===== config.mk =====
export PLATFORM = asap7
export DESIGN_NAME = dmem_resp
export DESIGN_NICKNAME = d
export VERILOG_FILES = /design/src/rtl/dmem_resp.sv
export SDC_FILE = /design/constraint.sdc
export NUM_CORES = 2
export LEC_CHECK = 0
export BUFFER_PORTS_ARGS = -buffer_cell BUFx2_ASAP7_75t_R
export CELL_PAD_IN_SITES_DETAIL_PLACEMENT = 0
export CELL_PAD_IN_SITES_GLOBAL_PLACEMENT = 1
export CORE_MARGIN = 1
export CORE_UTILIZATION = 31
export CORNER = BC
export CTS_CLUSTER_SIZE = 20
export DETAILED_ROUTE_END_ITERATION = 10
export PLACE_DENSITY = 0.63
export SLEW_MARGIN = 20
export SYNTH_ARGS = -nofsm -noshare
export SYNTH_HDL_FRONTEND = slang
export SYNTH_SLANG_ARGS = --single-unit

===== constraint.sdc =====
# times in ps, capacitances in fF
create_clock -name clk -period 700 [get_ports clk]
set_clock_uncertainty 10 [all_clocks]
set_input_delay 210 -clock clk [delete_from_list [all_inputs] [get_ports clk]]
set_output_delay 210 -clock clk [all_outputs]
set_load 5 [all_outputs]

===== src/rtl/dmem_resp.sv =====
// Data-memory responder for the MEM stage: word-addressed RAM with wait states and a pipeline stall.
// Optional macro DMEM_MISALIGN_TRAP_EN adds a misalignm output that traps non-word-aligned requests.
module dmem_resp #(
   parameter int DEPTH_LOG2  = 6,
   parameter int WAIT_CYCLES = 2
) (
   input  logic        clk,
   input  logic        reset,
   input  logic        memwritem,
   input  logic        memtoregm,
   input  logic [31:0] aluoutm,
   input  logic [31:0] writedatam,
   output logic [31:0] readdatam,
`ifdef DMEM_MISALIGN_TRAP_EN
   output logic        misalignm,
`endif
   output logic        stallm
);

   localparam int DEPTH = 1 << DEPTH_LOG2;

   typedef enum logic [1:0] {
      S_IDLE,
      S_WAIT,
      S_ACCESS,
      S_DONE
   } state_t;

   state_t                state_q, state_d;
   logic [3:0]            cnt_q, cnt_d;
   logic [DEPTH_LOG2-1:0] idx_q, idx_d;
   logic [31:0]           data_q, data_d;
   logic                  write_q, write_d;
   logic [31:0]           readData_q, readData_d;
   logic                  ramWe;
   logic                  req;
   logic [DEPTH_LOG2-1:0] reqIdx;

   logic [31:0] ram [DEPTH];

   assign req    = memwritem | memtoregm;
   assign reqIdx = aluoutm[DEPTH_LOG2+1:2];

`ifdef DMEM_MISALIGN_TRAP_EN
   logic misalign_q, misalign_d;
   logic misReq;
   logic unusedAddr;

   assign misReq     = (aluoutm[1:0] != 2'b00);
   assign unusedAddr = ^aluoutm[31:DEPTH_LOG2+2];
   assign misalignm  = misalign_q;
`else
   logic unusedAddr;

   assign unusedAddr = ^{aluoutm[31:DEPTH_LOG2+2], aluoutm[1:0]};
`endif

   always_comb begin
      state_d    = state_q;
      cnt_d      = cnt_q;
      idx_d      = idx_q;
      data_d     = data_q;
      write_d    = write_q;
      readData_d = readData_q;
      ramWe      = 1'b0;
      stallm     = 1'b0;
`ifdef DMEM_MISALIGN_TRAP_EN
      misalign_d = 1'b0;
`endif
      case (state_q)
         S_IDLE: begin
            if (req) begin
               stallm  = 1'b1;
               idx_d   = reqIdx;
               data_d  = writedatam;
               write_d = memwritem;
               cnt_d   = 4'(WAIT_CYCLES);
`ifdef DMEM_MISALIGN_TRAP_EN
               if (misReq) begin
                  state_d    = S_DONE;
                  misalign_d = 1'b1;
               end else begin
                  state_d = (WAIT_CYCLES > 0) ? S_WAIT : S_ACCESS;
               end
`else
               state_d = (WAIT_CYCLES > 0) ? S_WAIT : S_ACCESS;
`endif
            end
         end
         S_WAIT: begin
            stallm = 1'b1;
            cnt_d  = cnt_q - 4'd1;
            if (cnt_q <= 4'd1) begin
               state_d = S_ACCESS;
            end
         end
         S_ACCESS: begin
            // A simultaneous read+write request was latched as a write, so no load happens here.
            stallm  = 1'b1;
            state_d = S_DONE;
            if (write_q) begin
               ramWe = 1'b1;
            end else begin
               readData_d = ram[idx_q];
            end
         end
         S_DONE: begin
            state_d = S_IDLE;
         end
         default: begin
            state_d = S_IDLE;
         end
      endcase
   end

   always_ff @(posedge clk) begin
      if (reset) begin
         state_q    <= S_IDLE;
         cnt_q      <= 4'd0;
         idx_q      <= '0;
         data_q     <= 32'd0;
         write_q    <= 1'b0;
         readData_q <= 32'd0;
`ifdef DMEM_MISALIGN_TRAP_EN
         misalign_q <= 1'b0;
`endif
      end else begin
         state_q    <= state_d;
         cnt_q      <= cnt_d;
         idx_q      <= idx_d;
         data_q     <= data_d;
         write_q    <= write_d;
         readData_q <= readData_d;
`ifdef DMEM_MISALIGN_TRAP_EN
         misalign_q <= misalign_d;
`endif
      end
   end

   // RAM is never cleared; reset only blocks a write that lands on the same edge.
   always_ff @(posedge clk) begin
      if (!reset && ramWe) begin
         ram[idx_q] <= data_q;
      end
   end

   assign readdatam = readData_q;

endmodule


=== Word level (Yosys, flattened, before mapping) ===
Memory sizes are Yosys's and may differ from the RTL's. A register that Yosys moved wholly into a read port is not among the register bits.
Index checks and enable logic that the tools add are counted.

* Bits in registers: 45
* RAM bits: 2048
* Input port bits: 68
* Output and inout port bits: 33
* Logic and storage cells: 35
* Memories kept: 1

* Add/sub/neg operators: 1
* Order comparisons: 1
* Eq/ne operators: 5
* Multiplexer cells: 11
* Bitwise logic cells: 2
* Reduce and logical (&&, ||, !) cells: 9

{| class="wikitable"
|+ Memory list
! name !! depth !! bits a word !! rd ports !! clocked after memory_dff !! write ports !! line !! text
|-
| ram || 64 || 32 || 1 || 1 || 1 || 39 || <nowiki>logic [31:0] ram [DEPTH];</nowiki>
|}

{| class="wikitable"
|+ Operators by type and width
! cell !! count
|-
| $pmux W2 S4 || 1
|-
| $pmux W4 S2 || 1
|-
| $reduce_and A2 Y1 || 4
|-
| $mux W1 || 5
|-
| $eq A2 B2 Y1 const B || 2
|-
| $le A4 B1 Y1 const B || 1
|-
| $mux W2 || 2
|-
| $mux W4 || 1
|-
| $ne A2 B2 Y1 const B || 2
|-
| $sub A4 B1 Y4 const B || 1
|-
| $eq A2 B1 Y1 const B || 1
|-
| $logic_not A2 Y1 || 1
|-
| $pmux W1 S2 || 1
|-
| $reduce_bool A2 Y1 || 1
|-
| $reduce_or A2 Y1 || 1
|-
| $logic_and A1 B1 Y1 || 1
|-
| $logic_not A1 Y1 || 1
|-
| $not A1 Y1 || 1
|-
| $or A1 B1 Y1 || 1
|}

=== Depth between registers and ports, before layout ===
* Depth after elaboration: 5
* Gate-level depth with buffers: 10
* Mapped depth without buffers: 7

=== Worst setup path before layout ===
No wires, ideal clock.

* Path kind: input port to output port
* Start point: input memwritem
* End point: output stallm
* Arrival time: 257.1 ps
* Data required time: 480.0 ps
* Path slack: 222.9 ps
* Stages: 3
* Cell sequence: NOR2x1 NAND2x1 AO21x1

* Longest elaborated chain between the ends: 3

{| class="wikitable"
|+ RTL lines
! element !! line !! text
|-
| start: declaration || 9 || <nowiki>input logic memwritem,</nowiki>
|-
| $or A1 B1 Y1 || 41 || <nowiki>assign req = memwritem | memtoregm;</nowiki>
|-
| $mux W1 || 72 || <nowiki>if (req) begin</nowiki>
|-
| $pmux W1 S2 || 70 || <nowiki>case (state_q)</nowiki>
|-
| end: declaration || 17 || <nowiki>output logic stallm</nowiki>
|}

Every way passes these cells.

==> results_dict.tcl <==
set metrics [dict create \
    yosys.area.top_type_share_pct 43.6 \
    ys_ff_latch 2125 \
    synth-simple-area-share_pct 19.0 \
    slowest_stage "DFFHQNx3" \
    synthXorXnorAreaFrac_pct 0.0113 \
    areaGrowthSynthToFinish_pct 2.56 \
    ir_worst_vdd_v 0.00403 \
    overflow 0 \
    vias 104358 \
    cts_root_buf "BUFx16f" \
    cts_tree "built" \
    final_area_um2 1460 \
    r2r_end "readdatam[24]" \
    critPathRequiredTime_ps 785 \
    grt_pass1_wl_um 68100 \
    ys_types 46 \
    netlist_area_um2 1420 \
    ff2ff_setup_slack_ps 115 \
    mostFrequentLayoutCells "DFFHQNx1 (2092), AOI21x1 (1873), AND2x2 (1304)" \
    synth_top_cell_by_area "DFFHQNx1" \
    min_to "ram[10][26]" \
    cts_sinks 2125 \
    numCtsBuffers 122 \
    setup_tns_ps 0 \
    cp_cell_sequence "INVx8 > NAND2x2 > BUFx6f > OA22x2 > OA211x2 > OR3x1 > OAI21x1 > OA31x2" \
    hold_path_depth 1 \
    grt_max_degree 107 \
    cp_top_family "compound AO/OA/AOI/OAI gates" \
    multi_input_area_um2 704 \
    viasPerCell 10.0 \
    drt_pass1_iterations 6 \
    max-cap-violations 0 \
    synthCells 10195 \
    fillCellCount 19505 \
    relSlewSlack_pct -39.4 \
    path_buf_inv 2 \
    drtAntennaViolNets 0 \
    arrival_ps 670 \
    first_global_vias 87417 \
    status "complete, but fails checks" \
    utilization_pct 31.9 \
    holdBufCountCts 0 \
    fin_crit_sh_pct 83.6 \
    final_common_cell "DFFHQNx1" \
    antennaDiodeCount 0 \
    hp-class "reg -> reg" \
    synth_comb_area_leader "compound AO/OA/AOI/OAI gates" \
    synth.yosys.seq_area_share_pct 43.6 \
    wl_per_cell_um 4.94 \
    post_cts_resized 0 \
    rsz0062_at_grt "false" \
    layout-drive-gt1-share_pct 31.1 \
    seqCellArea_um2 620 \
    final_nets 9660 \
    drtIter0Drc 2279 \
    clock_path_buffers 4 \
    synthAdderAreaFrac_pct 0 \
    clkLatencyLatePin_ps 108 \
    cp-end-kind "register" \
    path_class "reg -> reg" \
    async_flop_share_pct 0 \
    clk_pin_slew_worst_paths_ps 13 \
    numPortBuffers 74 \
    drc 0 \
    htreeDepth 3 \
    violations "slew limit" \
    avgSynthCellArea_um2 0.139 \
    die_h_um 69.7 \
    worstMarginPinSlew_ps 446 \
    reg2reg_from "idx_q[2]" \
    yosys_warnings 1 \
    start_util_pct 31.1 \
    ys.flop_type "DFFHQNx1" \
    wirelength_um 51300 \
    cts_setup_buffers 0 \
    power_leakage_uw 1.04 \
    start_kind "register" \
    std_cell_rows 250 \
    io_pins 101 \
    die_area_um2 4860 \
    cellPowerDensity_nw_per_um2 7650 \
    setup_viol 0 \
    gp_congestion 0.600 \
    reg2regPathDepth 8 \
    slew_viol_final 37 \
    fin_crit_ps 585 \
    netlist_top_cells_area "DFFHQNx1 (44%), AOI21x1 (15%), AND2x2 (8.0%), AND3x1 (6.0%), BUFx2 (4.7%)" \
    critPathMaxStageDelay_ps 84 \
    path_max_fanout 58 \
    grt_use_total_pct 12.1 \
    die_w_um 69.7 \
    max_freq_mhz 1710 \
    dp_hpwl_um 31900 \
    synth_nets 10263 \
    synth-compound-area-share_pct 30.4 \
    coreArea_um2 4570 \
    placed_cell_area_um2 1400 \
    holdCritStartpoint "ram[10][26]" \
    hold_viol_final 0 \
]
==> worst reg2reg max path, delay by kind of cell (launching register included) <==
family | cells | stage delay, ps
buffers and inverters | 2 | 90
and+or+nand+nor | 2 | 99
DFF | 1 | 84
AOI/OAI and AO/OA | 4 | 294
==> cells by family (layout without fill, tap and decap cells) <==
group / Yosys count / in the layout
AO/OA/AOI/OAI: 3645 / 3645
XOR/XNOR: 1 / 1
AND/OR/NAND/NOR: 3067 / 3067
buffers and inverters: 1357 / 797
flip-flops: 2125 / 2125
==> area by class of cell <==
type | instances | share of cell area, %
Multi-Input combinational cell | 6713 | 48.3
Sequential cell | 2125 | 42.6
Clock buffer | 164 | 3.91
Timing Repair Buffer | 436 | 3.08
Tap cell | 752 | 1.50
Inverter | 194 | 0.600
Clock inverter | 3 | 0.0550
==> how the worst max path moves through the flow <==
stage | slack, ps | from | cells after the start | end
floorplan | 223 | memwritem | 3 | stallm
global placement | 151 | reset | 7 | ram[33][0]
detailed placement | 150 | reset | 7 | ram[33][0]
CTS | 195 | memwritem | 5 | stallm
global route | 180 | idx_q[2] | 6 | ram[26][17]
finish | 115 | idx_q[2] | 8 | readdatam[24]
==> where the power goes <==
group | switching, uW | leakage (uW) | total (uW) | internal (uW)
Sequential | 163 | 0.274 | 4890 | 4730
Combinational | 1320 | 0.705 | 2140 | 820
Clock | 1690 | 0.0584 | 4120 | 2430
==> Yosys cell counts (2+ instances only) <==
library cell and count:
DFFHQNx1 2125, AOI21x1 1873, AND2x2 1306, AND3x1 975, BUFx2 911, AO21x1 460
NAND2x1 421, OA21x2 292, OA211x2 285, OA22x2 257, BUFx3 228, OR3x1 199
INVx1 190, OAI22x1 170, OA222x2 94, AO221x1 68, OAI21x1 59, OR2x2 52
NOR2x1 32, OR4x1 31, AOI221x1 25, AND4x1 21, BUFx6f 16, AO33x2 12
AOI22x1 11, NAND2x2 10, OA33x2 10, AND5x1 9, AO222x2 7, AO22x1 7
BUFx4f 7, AOI211x1 6, OA31x2 5, AND2x4 3, AO32x1 3, INVx2 3
NOR2x2 2, OR5x1 2
==> flip-flops by register name, summed over array words and instances (netlist names) <==
name / cells
ram: 2048
data_q: 32
readdatam: 32
idx_q: 6
cnt_q: 4
state_q: 2
write_q: 1
==> layer usage <==
metal | global-route usage, % | routed length (um) | vias to the layer above
M6 | 0 | 4 | 2
M1 | - | - | 34329
M4 | 4.58 | 6520 | 664
M7 | 0 | 3 | -
M2 | 27.5 | 18800 | 61535
M5 | 2.23 | 1450 | 8
M3 | 24.7 | 24600 | 7820
==> through the flow <==
step	hold slack, ps	cells	total power (uW)	setup WS [ps]
6_report	25.1	10387	11100	115
3_3_place_gp	24.7	10206	7120	151
5_1_grt	25.9	10387	11300	180
3_5_place_dp	25.0	10208	7120	150
2_1_floorplan	24.0	10195	6600	223
4_1_cts	25.4	10375	11100	195
No activity file was read; power rests on OpenSTA's default activity.
